### src/rtl/mem_arbiter_pkg.sv
// Shared definitions for the flow-table memory port arbiter: bus widths,
// arbiter state encoding and parameter defaults.
package mem_arbiter_pkg;

    localparam int   ADDR_BUS = 32;
    localparam int   DATA_BUS = 32;
    localparam logic TRUE     = 1'b1;
    localparam logic FALSE    = 1'b0;

    localparam int NUM_REQ_DEF  = 4;
    localparam int MAX_HOLD_DEF = 256;

    typedef enum logic {
        IDLE,
        OWNED
    } ARB_STATE;

endpackage

### src/rtl/mem_arbiter_if.sv
// Requester-side and memory-side bundle of the arbiter. The slave modport is
// the arbiter's view; master is the view of the engines plus memory model.
interface mem_arbiter_if
    import mem_arbiter_pkg::*;
#(
    parameter int NUM_REQ = NUM_REQ_DEF
);
    logic [NUM_REQ-1:0]               req_ce_i;
    logic [NUM_REQ-1:0]               req_we_i;
    logic [NUM_REQ-1:0][ADDR_BUS-1:0] req_addr_i;
    logic [NUM_REQ-1:0][3:0]          req_width_i;
    logic [NUM_REQ-1:0][DATA_BUS-1:0] req_data_i;
    logic [NUM_REQ-1:0]               req_ready_o;
    logic [DATA_BUS-1:0]              req_data_o;

    logic                mem_ce_o;
    logic                mem_we_o;
    logic [ADDR_BUS-1:0] mem_addr_o;
    logic [3:0]          mem_width_o;
    logic [DATA_BUS-1:0] mem_data_o;
    logic [DATA_BUS-1:0] mem_data_i;
    logic                mem_ready_i;

    modport slave (
        input  req_ce_i, req_we_i, req_addr_i, req_width_i, req_data_i,
        input  mem_data_i, mem_ready_i,
        output req_ready_o, req_data_o,
        output mem_ce_o, mem_we_o, mem_addr_o, mem_width_o, mem_data_o
    );

    modport master (
        output req_ce_i, req_we_i, req_addr_i, req_width_i, req_data_i,
        output mem_data_i, mem_ready_i,
        input  req_ready_o, req_data_o,
        input  mem_ce_o, mem_we_o, mem_addr_o, mem_width_o, mem_data_o
    );

endinterface

### src/rtl/mem_arbiter_rr_picker.sv
// Round-robin picker: first set bit of req scanning upward from ptr with
// wrap-around, returned one-hot together with a found flag.
module rr_picker #(
    parameter int NUM_REQ = 4
) (
    input  logic [NUM_REQ-1:0]         req,
    input  logic [$clog2(NUM_REQ)-1:0] ptr,
    output logic [NUM_REQ-1:0]         grant,
    output logic                       valid
);

    always_comb begin
        grant = '0;
        valid = 1'b0;
        for (int i = 0; i < NUM_REQ; i++) begin
            if (!valid && req[(int'(ptr) + i) % NUM_REQ]) begin
                grant[(int'(ptr) + i) % NUM_REQ] = 1'b1;
                valid = 1'b1;
            end
        end
    end

endmodule

### src/rtl/mem_arbiter.sv
// Round-robin owner of the single flow-table memory port. An engine keeps the
// grant for as long as it holds chip-enable; the port is then muxed straight through.
module mem_arbiter
    import mem_arbiter_pkg::*;
#(
    parameter int NUM_REQ  = NUM_REQ_DEF,
    parameter int MAX_HOLD = MAX_HOLD_DEF
) (
    input  logic               clk,
    input  logic               rst,
    mem_arbiter_if.slave       bus,
    output logic [NUM_REQ-1:0] grant_o,
    output logic               busy_o,
    output logic               timeout_o
);

    localparam int                PTR_W     = $clog2(NUM_REQ);
    localparam int                HOLD_W    = $clog2(MAX_HOLD + 1);
    localparam logic [HOLD_W-1:0] HOLD_MAX  = HOLD_W'(MAX_HOLD);
    localparam logic [HOLD_W-1:0] HOLD_LAST = HOLD_W'(MAX_HOLD - 1);
    localparam logic [PTR_W-1:0]  LAST_IDX  = PTR_W'(NUM_REQ - 1);

    ARB_STATE           state;
    logic [PTR_W-1:0]   rr_ptr;
    logic [PTR_W-1:0]   owner;
    logic [PTR_W-1:0]   pick_idx;
    logic [HOLD_W-1:0]  hold_cnt;
    logic [NUM_REQ-1:0] pick_oh;
    logic               pick_vld;

    rr_picker #(.NUM_REQ(NUM_REQ)) u_picker (
        .req   (bus.req_ce_i),
        .ptr   (rr_ptr),
        .grant (pick_oh),
        .valid (pick_vld)
    );

    always_comb begin
        pick_idx = '0;
        for (int i = 0; i < NUM_REQ; i++)
            if (pick_oh[i]) pick_idx = PTR_W'(i);
    end

    always_ff @(posedge clk or negedge rst) begin
        if (!rst) begin
            state     <= IDLE;
            grant_o   <= '0;
            busy_o    <= FALSE;
            owner     <= '0;
            rr_ptr    <= '0;
            hold_cnt  <= '0;
            timeout_o <= FALSE;
        end else begin
            case (state)
                IDLE: begin
                    if (pick_vld) begin
                        state    <= OWNED;
                        grant_o  <= pick_oh;
                        busy_o   <= TRUE;
                        owner    <= pick_idx;
                        hold_cnt <= '0;
                    end
                end
                OWNED: begin
                    if (!bus.req_ce_i[owner]) begin
                        state    <= IDLE;
                        grant_o  <= '0;
                        busy_o   <= FALSE;
                        rr_ptr   <= (owner == LAST_IDX) ? '0 : owner + PTR_W'(1);
                        hold_cnt <= '0;
                    end else begin
                        // hold_cnt counts held cycles already completed; this one is number hold_cnt+1
                        if (hold_cnt != HOLD_MAX) hold_cnt <= hold_cnt + HOLD_W'(1);
                        if (hold_cnt >= HOLD_LAST) timeout_o <= TRUE;
                    end
                end
                default: state <= IDLE;
            endcase
        end
    end

    // Owner path is purely combinational so each beat reaches memory with no added latency.
    always_comb begin
        bus.mem_ce_o    = 1'b0;
        bus.mem_we_o    = 1'b0;
        bus.mem_addr_o  = '0;
        bus.mem_width_o = '0;
        bus.mem_data_o  = '0;
        if (state == OWNED) begin
            bus.mem_ce_o    = bus.req_ce_i[owner];
            bus.mem_we_o    = bus.req_we_i[owner];
            bus.mem_addr_o  = bus.req_addr_i[owner];
            bus.mem_width_o = bus.req_width_i[owner];
            bus.mem_data_o  = bus.req_data_i[owner];
        end
    end

    assign bus.req_ready_o = grant_o & {NUM_REQ{bus.mem_ready_i}};
    assign bus.req_data_o  = bus.mem_data_i;

endmodule

### src/flat_wrapper.sv
// flat-port wrapper written by rule: the top's interface ports become plain ports
module mem_arbiter_flat import mem_arbiter_pkg::*;
#(
    parameter int NUM_REQ  = NUM_REQ_DEF,
    parameter int MAX_HOLD = MAX_HOLD_DEF
)
  (clk, rst, grant_o, busy_o, timeout_o, bus_req_ce_i, bus_req_we_i, bus_req_addr_i, bus_req_width_i, bus_req_data_i, bus_mem_data_i, bus_mem_ready_i, bus_req_ready_o, bus_req_data_o, bus_mem_ce_o, bus_mem_we_o, bus_mem_addr_o, bus_mem_width_o, bus_mem_data_o);
  mem_arbiter_if #(.NUM_REQ(NUM_REQ)) bus_i ();
  input  logic clk;
  input  logic rst;
  output logic [NUM_REQ-1:0] grant_o;
  output logic busy_o;
  output logic timeout_o;
  input wire logic [$bits(bus_i.req_ce_i)-1:0] bus_req_ce_i;
  input wire logic [$bits(bus_i.req_we_i)-1:0] bus_req_we_i;
  input wire logic [$bits(bus_i.req_addr_i)-1:0] bus_req_addr_i;
  input wire logic [$bits(bus_i.req_width_i)-1:0] bus_req_width_i;
  input wire logic [$bits(bus_i.req_data_i)-1:0] bus_req_data_i;
  input wire logic [$bits(bus_i.mem_data_i)-1:0] bus_mem_data_i;
  input wire logic [$bits(bus_i.mem_ready_i)-1:0] bus_mem_ready_i;
  output wire logic [$bits(bus_i.req_ready_o)-1:0] bus_req_ready_o;
  output wire logic [$bits(bus_i.req_data_o)-1:0] bus_req_data_o;
  output wire logic [$bits(bus_i.mem_ce_o)-1:0] bus_mem_ce_o;
  output wire logic [$bits(bus_i.mem_we_o)-1:0] bus_mem_we_o;
  output wire logic [$bits(bus_i.mem_addr_o)-1:0] bus_mem_addr_o;
  output wire logic [$bits(bus_i.mem_width_o)-1:0] bus_mem_width_o;
  output wire logic [$bits(bus_i.mem_data_o)-1:0] bus_mem_data_o;
  assign bus_i.req_ce_i = bus_req_ce_i;
  assign bus_i.req_we_i = bus_req_we_i;
  assign bus_i.req_addr_i = bus_req_addr_i;
  assign bus_i.req_width_i = bus_req_width_i;
  assign bus_i.req_data_i = bus_req_data_i;
  assign bus_i.mem_data_i = bus_mem_data_i;
  assign bus_i.mem_ready_i = bus_mem_ready_i;
  assign bus_req_ready_o = bus_i.req_ready_o;
  assign bus_req_data_o = bus_i.req_data_o;
  assign bus_mem_ce_o = bus_i.mem_ce_o;
  assign bus_mem_we_o = bus_i.mem_we_o;
  assign bus_mem_addr_o = bus_i.mem_addr_o;
  assign bus_mem_width_o = bus_i.mem_width_o;
  assign bus_mem_data_o = bus_i.mem_data_o;
  mem_arbiter #(.NUM_REQ(NUM_REQ), .MAX_HOLD(MAX_HOLD)) u_core (.clk(clk), .rst(rst), .bus(bus_i), .grant_o(grant_o), .busy_o(busy_o), .timeout_o(timeout_o));
endmodule
### config.mk
export PLATFORM = ihp-sg13g2
export DESIGN_NAME = mem_arbiter_flat
export DESIGN_NICKNAME = d
export VERILOG_FILES = /design/src/rtl/mem_arbiter_pkg.sv /design/src/rtl/mem_arbiter_if.sv /design/src/rtl/mem_arbiter_rr_picker.sv /design/src/rtl/mem_arbiter.sv /design/src/flat_wrapper.sv
export SDC_FILE = /design/constraint.sdc
export NUM_CORES = 1
export LEC_CHECK = 0
export BUFFER_PORTS_ARGS = -buffer_cell sg13g2_buf_2
export CAP_MARGIN = 20
export CORE_MARGIN = 20
export CORE_UTILIZATION = 41
export CTS_CLUSTER_SIZE = 8
export DETAILED_ROUTE_END_ITERATION = 6
export PLACE_DENSITY = 0.93
export SYNTH_ARGS = -nofsm -noshare
export SYNTH_HDL_FRONTEND = slang
export SYNTH_SLANG_ARGS = --single-unit
### constraint.sdc
create_clock -name clk -period 1.5 [get_ports clk]
set_input_delay 0 -clock clk [delete_from_list [all_inputs] [get_ports clk]]
set_output_delay 0 -clock clk [all_outputs]
set_load 0.1 [all_outputs]
==> results of run 1 <==
==> power by group through the flow <==
stage / Sequential [µW] / Combinational [µW] / Clock [µW]
global route: 1060 / 11500 / 269
global placement: 1050 / 11000 / 0
finish: 1050 / 11300 / 246
CTS: 1050 / 11200 / 247
floorplan: 1220 / 7110 / 0
detailed placement: 1060 / 11200 / 0
==> logic make-up after synthesis <==
| family | count (synthesis) | synth area share |
|---|---|---|
| flops | 20 | 0.167 |
| xor+xnor | 2 | 0.00495 |
| compound gates | 44 | 0.0746 |
| buf+inv | 77 | 0.120 |
| mux | 70 | 0.455 |
| simple gates | 114 | 0.178 |
==> worst max-delay path, stage by stage, from the launching register on <==
cell and delay [ns]:
dfrbpq_1 0.28, buf_1 0.34, mux4_1 0.33, and2_1 0.10, buf_2 0.20
==> cells in the final DEF, fill, tap and decap left out, types with 6 or more instances in the layout <==
| cell type | instances |
|---|---|
| and2_1 | 73 |
| buf_1 | 33 |
| buf_4 | 8 |
| inv_1 | 12 |
| buf_2 | 327 |
| a21oi_1 | 11 |
| o21ai_1 | 18 |
| mux4_1 | 70 |
| buf_16 | 41 |
| nand2_1 | 9 |
| a21o_1 | 6 |
| dfrbpq_1 | 20 |
| a22oi_1 | 9 |
==> per-layer routing <==
metal   part of all wire  routed length [µm]
Metal2              0.51               15500
Metal3              0.43               13000
Metal5           0.00066                  20
Metal4             0.065                2000
==> registers in the layout (all words and copies together), names as in the netlist <==
signal            cells
u_core.busy_o         1
u_core.owner          2
u_core.timeout_o      1
u_core.state          1
u_core.rr_ptr         2
u_core.hold_cnt       9
u_core.grant_o        4
==> final timing paths <==
check | start | to | cells past startpoint
setup / recovery | u_core.owner[0] | bus_mem_data_o[24] | 4
hold / removal | bus_mem_data_i[0] | bus_req_data_o[0] | 0
min in group asynchronous | rst | u_core.grant_o[3] | 1
max in group asynchronous | rst | u_core.timeout_o | 2
hold reg to reg | u_core.timeout_o | u_core.timeout_o | 1
setup reg to reg | u_core.owner[0] | u_core.hold_cnt[5] | 6
==> cells in the mapped netlist (3+ instances only) <==
library cell | count | area [µm²]
a21o_1 | 6 | 76.2
a21oi_1 | 11 | 99.8
a22oi_1 | 9 | 97.6
and2_1 | 73 | 662
buf_1 | 47 | 341
buf_4 | 11 | 160
buf_8 | 5 | 118
dfrbpq_1 | 20 | 980
inv_1 | 12 | 65.3
mux4_1 | 70 | 2670
nand2_1 | 9 | 65.3
nand2b_1 | 5 | 45.4
nand3_1 | 4 | 36.3
nand4_1 | 3 | 32.7
nor2_1 | 4 | 29.0
nor3_1 | 4 | 36.3
o21ai_1 | 18 | 163
==> what timing repair did <==
action	in CTS	in global routing
gates resized for setup	0	3
cloned	0	0
pin swaps	0	0
setup endpoints to repair	3	15
setup buffers	0	0
==> stage by stage <==
step           total power [µW]  setup WS, ns   util  instances
2_1_floorplan              8330         0.433      -        327
3_3_place_gp              12000         0.271  0.769        669
3_5_place_dp              12300         0.212  0.769        669
4_1_cts                   12500      -0.00996  0.774        674
5_1_grt                   12900       0.00701  0.775        674
6_report                  12600        0.0587  0.775        674
==> area by class of cell <==
class | instances | area (µm²)
inverters | 13 | 76.2
repair buffers | 406 | 5160
clock buffers | 5 | 72.6
fillers | 509 | 3040
multi-input cells | 230 | 4180
flip-flops and latches | 20 | 980
==> results.cfg, run 1 <==
[min_path]
hold_path.class = in2out

[yosys]
ys_warn_count = 1
synthFlopType = dfrbpq_1
synth.distinct_cells = 29
syn_inst = 327
syn_area_um2 = 5860
yosysSeqAreaShare = 0.167
ys_ff_latch = 20
synth_fp_nets = 642
avgSynthCellArea_um2 = 17.9

[placement]
port_buffers = 362
dp_hpwl_um = 28000
gp_congestion = 0.721
place_area_um2 = 10400

[sta]
relSlewSlack = 0.861
hold_violations = 0
clock.fmax_mhz = 694
finalSetupViolCount = 0
setup_tns_ns = 0
drv_slew = 0
whs_ns = 0.0000778
final.min_clock_period_ns = 1.44
skew_ns = 0.00816
worst_slew_pin_slew_ns = 0.347
grt_setup_unrepaired = no
drv_fanout = 0
finalCritPeriodShare = 0.961

[cells_and_area]
stdcell_area_um2 = 10500
antennaDiodeCount = 0
nNetsFinal = 991
syn_to_final_growth_pct = 78.5
drive_gt1_frac = 0.568

[route]
drtIter0Drc = 439
vias_per_cell = 6.68
wl_um = 30500
vias = 4502
firstDrtPassIters = 5
wire_per_inst_um = 45.3
final_antenna_net_count = 0
drc = 0

[worst_setup_path]
r2r_slack_ns = 0.24
path_max_fanout = 7
cp-start-kind = flop
critPathRequiredTime_ns = 1.50
cp-end-kind = output port
cp.arrival_ns = 1.44
critical_path_class = reg2out

[global_route]
grt_max_degree = 9
use_metal4 = 0.0165
grtUsagemetal2 = 0.395
grt_pass1_wl_um = 41900
globalRouteTotalUtil = 0.155
grt_pass1_vias = 4448
top_usage_layer = Metal2
use_metal3 = 0.228
overflow = 0
antenna_found_initial = 0

[pwr]
p_seq_frac = 0.084
leakagePower_uw = 0.328
swShare = 0.521
power_density_nw_per_um2 = 1200
p_sw_uw = 6560
internal-power_uw = 6030
max-vdd-ir-drop_v = 0.0209
p_comb_frac = 0.897
power_frac_clock = 0.020

[clocking]
path_clk_slew_ns = 0.05
clk_latency_ns = 0.19
ctsHoldBuffers = 0
tritoncts = built
htree_levels = 2
root_buffer = buf_4
cts.sinks = 20
numCtsBuffers = 5
clk_path_buf_depth = 2

[floorplanning]
fp-row-count = 30
core_area_um2 = 13500
tap_cells = 0
fp.dieH_um = 160
ioPinCount = 427
start_util = 0.434
die_x_um = 160
die_area_um2 = 25500

[outcome]
status = finished clean

[flow_run]
cap_violations = 0
Note: power is estimated with default switching activity, not from simulation.
==> run 2: changes to the inputs <==
--- a/config.mk
+++ b/config.mk
@@ -9,6 +9,7 @@
 export CAP_MARGIN = 20
 export CORE_MARGIN = 20
 export CORE_UTILIZATION = 41
+export CTS_BUF_LIST = sg13g2_buf_8
 export CTS_CLUSTER_SIZE = 8
 export DETAILED_ROUTE_END_ITERATION = 6
 export PLACE_DENSITY = 0.93
==> run 2 against run 1 <==
Largest cell class unchanged; first-iteration DRC count shrank 0.46%; clock power is 57% higher; wire length is 0.24% lower.
==> results.cfg, run 2 (synthesis results as in run 1) <==
[placement]
gp_congestion = 0.721
dp_hpwl_um = 28000
port_buffers = 362

[route]
drtIter0Drc = 437
vias = 4486
metal3WireLength_um = 13000
vias_per_cell = 6.66
wire_per_inst_um = 45.2
wl_um = 30400
firstDrtPassIters = 4
wl_metal2_um = 15500
final_antenna_net_count = 0
metal4WireLength_um = 1960
drc = 0

[cells_and_area]
drive_gt1_frac = 0.568
fillers = 500
nNetsFinal = 991
largest_register_ffs = 9
antennaDiodeCount = 0
final_cell_mix = buf_2, and2_1, mux4_1
multi_input_area_um2 = 4180
reg_top3 = u_core.hold_cnt x9, u_core.grant_o x4
largest_register = u_core.hold_cnt
seqCellArea_um2 = 980
final_common_cell = buf_2
syn_to_final_growth_pct = 79.2

[pwr]
leakagePower_uw = 0.328
power_density_nw_per_um2 = 1210
power.total_uw = 12700
max-vdd-ir-drop_v = 0.0209

[min_path]
hold_path.class = in2out
min_from = bus_mem_data_i[0]

[global_route]
grt_max_degree = 9
antenna_found_initial = 0
overflow = 0
grt_pass1_wl_um = 41900
globalRouteTotalUtil = 0.155
grt_pass1_vias = 4457

[sta]
drv_fanout = 0
clock.fmax_mhz = 723
worst_slew_pin_slew_ns = 0.352
drv_slew = 0
relSlewSlack = 0.860
grt_setup_unrepaired = no
hold_violations = 0
skew_ns = 0.00427
setup_tns_ns = 0
finalSetupViolCount = 0
finalCritPeriodShare = 0.922
final.min_clock_period_ns = 1.38

[floorplanning]
fp.dieH_um = 160
core_area_um2 = 13500
tap_cells = 0
start_util = 0.434
die_x_um = 160
fp-row-count = 30
die_area_um2 = 25500
ioPinCount = 427

[clocking]
root_buffer = buf_8
path_clk_slew_ns = 0.03
numCtsBuffers = 5
clk_latency_ns = 0.14
cts.sinks = 20
clk_path_buf_depth = 2
htree_levels = 2
tritoncts = built

[outcome]
status = finished clean

[worst_setup_path]
cp-start-kind = flop
critical_path_class = reg2out
cp-end-kind = output port
path_max_fanout = 8
cp.arrival_ns = 1.38
critPathRequiredTime_ns = 1.50
timing.rr.start = u_core.owner[0]
critPathLaunch = u_core.owner[0]

[flow_run]
cap_violations = 0
## run 2: cell count changes in the layout (fill, tap and decap cells not counted)
cell	previous run	this run
buf_2	327	328
buf_4	8	2
buf_8	2	7
## run 2: cell type report
| cell class | instances | share of cell area |
|---|---|---|
| Sequential cell | 20 | 0.0933 |
| Multi-Input combinational cell | 230 | 0.398 |
| Inverter | 13 | 0.00726 |
| Clock buffer | 5 | 0.0112 |
| Timing Repair Buffer | 406 | 0.490 |
## run 2: critical path, cell delays in order (launching register included)
cell and delay, ns:
dfrbpq_1 0.27, buf_2 0.16, buf_2 0.22, mux4_1 0.29, and2_1 0.10, buf_2 0.20
## run 2: worst paths after layout
check | depth (start not counted) | slack (ns) | end
max in group asynchronous | 2 | 1.09 | u_core.hold_cnt[7]
max | 5 | 0.12 | bus_mem_data_o[0]
max reg2reg | 6 | 0.25 | u_core.hold_cnt[6]
min in group asynchronous | 1 | 0.11 | u_core.grant_o[3]
min | 0 | 0.00008 | bus_req_data_o[0]
min reg2reg | 1 | 0.30 | u_core.timeout_o
## run 2: per-stage QoR
stage,area (µm²),instances,hold slack (ns),util,setup WS (ns)
finish,10500,674,0.0000778,0.778,0.116
global route,10500,674,0.000672,0.778,0.0522
CTS,10500,674,0.000398,0.778,0.0490
detailed placement,10400,669,0.000398,0.769,0.212
global placement,10400,669,0.000398,0.769,0.271
floorplan,5860,327,0.0970,-,0.433
## run 2: repair_timing
action                     in CTS  in global routing
hold buffers                    0                  0
gates resized for setup         0                  2
setup endpoints to repair       0                  3
setup buffers                   0                  0
## run 2: per-layer routing
metal	global-route usage	up-vias	share of wire
Metal1	-	1982	-
Metal2	0.395	2197	0.51
Metal3	0.229	305	0.43
Metal4	0.0165	2	0.064
Metal5	0	-	0.00026
## run 2: power by group
| group | internal [µW] | switching, µW |
|---|---|---|
| Clock | 245 | 139 |
| Combinational | 4970 | 6300 |
| Sequential | 937 | 120 |
| Total | 6150 | 6560 |
==> run 3: changes to the inputs <==
--- a/config.mk
+++ b/config.mk
@@ -7,12 +7,12 @@
 export LEC_CHECK = 0
 export BUFFER_PORTS_ARGS = -buffer_cell sg13g2_buf_2
 export CAP_MARGIN = 20
-export CORE_MARGIN = 20
 export CORE_UTILIZATION = 41
 export CTS_BUF_LIST = sg13g2_buf_8
 export CTS_CLUSTER_SIZE = 8
 export DETAILED_ROUTE_END_ITERATION = 6
 export PLACE_DENSITY = 0.93
+export SETUP_SLACK_MARGIN = 0.5
 export SYNTH_ARGS = -nofsm -noshare
 export SYNTH_HDL_FRONTEND = slang
 export SYNTH_SLANG_ARGS = --single-unit
==> run 3 against run 2 <==
Design area up 15%; non-clock buffer count is 20 higher; largest cell class unchanged; clock-buffer cell count is the same; cell count increased by 3.0%; critical path type is now reg2reg; highest routed layer unchanged; global-route usage rose by 3.2 points; wire length increased by 27%; critical endpoint is now u_core.hold_cnt[2]; fmax increased by 20%; sequential cell count did not move; worst hold slack hardly changed; sequential power about the same; worst setup slack improved by 0.23 ns.
==> results.cfg, run 3 (synthesis results as in run 1) <==
[outcome]
status = finished clean

[worst_setup_path]
cp.arrival_ns = 1.18
cp-start-kind = flop
critPathRequiredTime_ns = 1.52
path_max_fanout = 7
critical_path_class = reg2reg
r2r_cells = 7
cp-end-kind = flop

[pwr]
p_comb_frac = 0.904
max-vdd-ir-drop_v = 0.0190
leakagePower_uw = 0.317
p_sw_uw = 7310
p_seq_frac = 0.070
internal-power_uw = 8040
power_density_nw_per_um2 = 1270
swShare = 0.476
power_frac_clock = 0.026

[cells_and_area]
stdcell_area_um2 = 12100
antennaDiodeCount = 0
final_common_cell = buf_2
fillers = 358
final_util = 0.869
largest_register_ffs = 9
drive_gt1_frac = 0.710
final_cell_mix = buf_2, mux4_1, and2_2
nNetsFinal = 1011
reg_top3 = u_core.hold_cnt x9, u_core.grant_o x4
syn_to_final_growth_pct = 107
largest_register = u_core.hold_cnt
final_cells = 694

[route]
vias_per_cell = 7.62
wire_per_inst_um = 55.8
drtIter0Drc = 759
wl_um = 38700
final_antenna_net_count = 0
vias = 5290
drc = 0
firstDrtPassIters = 5

[global_route]
grt_pass1_vias = 4703
antenna_found_initial = 0
grt_pass1_wl_um = 46200
grt_max_degree = 9
globalRouteTotalUtil = 0.187
overflow = 0

[sta]
final.min_clock_period_ns = 1.16
skew_ns = 0.00501
hold_violations = 0
finalSetupViolCount = 0
finalCritPeriodShare = 0.772
worst_slew_pin_slew_ns = 0.295
relSlewSlack = 0.882
clock.fmax_mhz = 864
setup_tns_ns = 0
drv_slew = 0
drv_fanout = 0
grt_setup_unrepaired = yes

[clocking]
numCtsBuffers = 5
path_clk_slew_ns = 0.03
clk_latency_ns = 0.14
clk_path_buf_depth = 2
ctsHoldBuffers = 0
htree_levels = 2
tritoncts = built
root_buffer = buf_8
cts.sinks = 20

[floorplanning]
die_area_um2 = 23900
ioPinCount = 427
tap_cells = 0
fp-row-count = 31
fp.dieH_um = 155
die_x_um = 155
start_util = 0.420
core_area_um2 = 13900

[min_path]
hold_path.class = in2out
hold_depth = 0

[placement]
place_area_um2 = 10500
gp_congestion = 0.710
dp_hpwl_um = 28600
port_buffers = 362
dp.cells = 672

[flow_run]
cap_violations = 0
-- run 3: worst paths after layout --
check,from,to,slack (ns)
max,u_core.owner[0],u_core.hold_cnt[2],0.34
min,bus_mem_data_i[21],bus_req_data_o[21],0.00008
max reg2reg,u_core.owner[0],u_core.hold_cnt[2],0.34
min reg2reg,u_core.timeout_o,u_core.timeout_o,0.28
max in group asynchronous,rst,u_core.hold_cnt[2],1.03
min in group asynchronous,rst,u_core.rr_ptr[1],0.10
-- run 3: metal layers --
metal   share of wire  global-route usage  up-vias  wire (µm)
Metal1              -                   -     2022          -
Metal3           0.38               0.250      597      14900
Metal4           0.15              0.0453        6       5900
Metal2           0.46               0.485     2665      17900
Metal5        0.00023                   0        -          9
-- run 3: layout make-up --
class | instances | area [µm²] | share of cell area
Multi-Input combinational cell | 230 | 4330 | 0.357
Clock buffer | 5 | 118 | 0.00972
Sequential cell | 20 | 985 | 0.0812
Timing Repair Buffer | 426 | 6620 | 0.546
Inverter | 13 | 76.2 | 0.00628
-- run 3: stage by stage --
step | hold slack, ns | total power [µW] | setup WS (ns)
after global routing | 0.000680 | 15600 | 0.316
after floorplan | 0.0970 | 8550 | 0.522
after global placement | 0.000398 | 12300 | 0.246
after CTS | 0.000398 | 14400 | 0.430
final | 0.0000815 | 15400 | 0.342
after detailed placement | 0.000398 | 12600 | 0.213
-- run 3: power groups by stage --
stage                     clock network [µW]  logic, µW  registers, µW
after floorplan                            0       7330           1220
final                                    401      13900           1070
after global placement                     0      11200           1030
after detailed placement                   0      11500           1040
after CTS                                377      13000           1040
after global routing                     422      14100           1080
-- run 3: repair_timing --
action / CTS / global route
setup buffers: 11 / 6
pin swaps: 7 / 7
endpoints found under the setup margin: 83 / 87
gates resized for setup: 134 / 33
-- run 3: worst max-delay path: stages, from the launching register on --
cell and delay (ns):
dfrbpq_2 0.24, buf_8 0.10, mux4_1 0.25, nand2_2 0.07
inv_4 0.05, buf_8 0.09, a21o_1 0.11, a21o_1 0.13
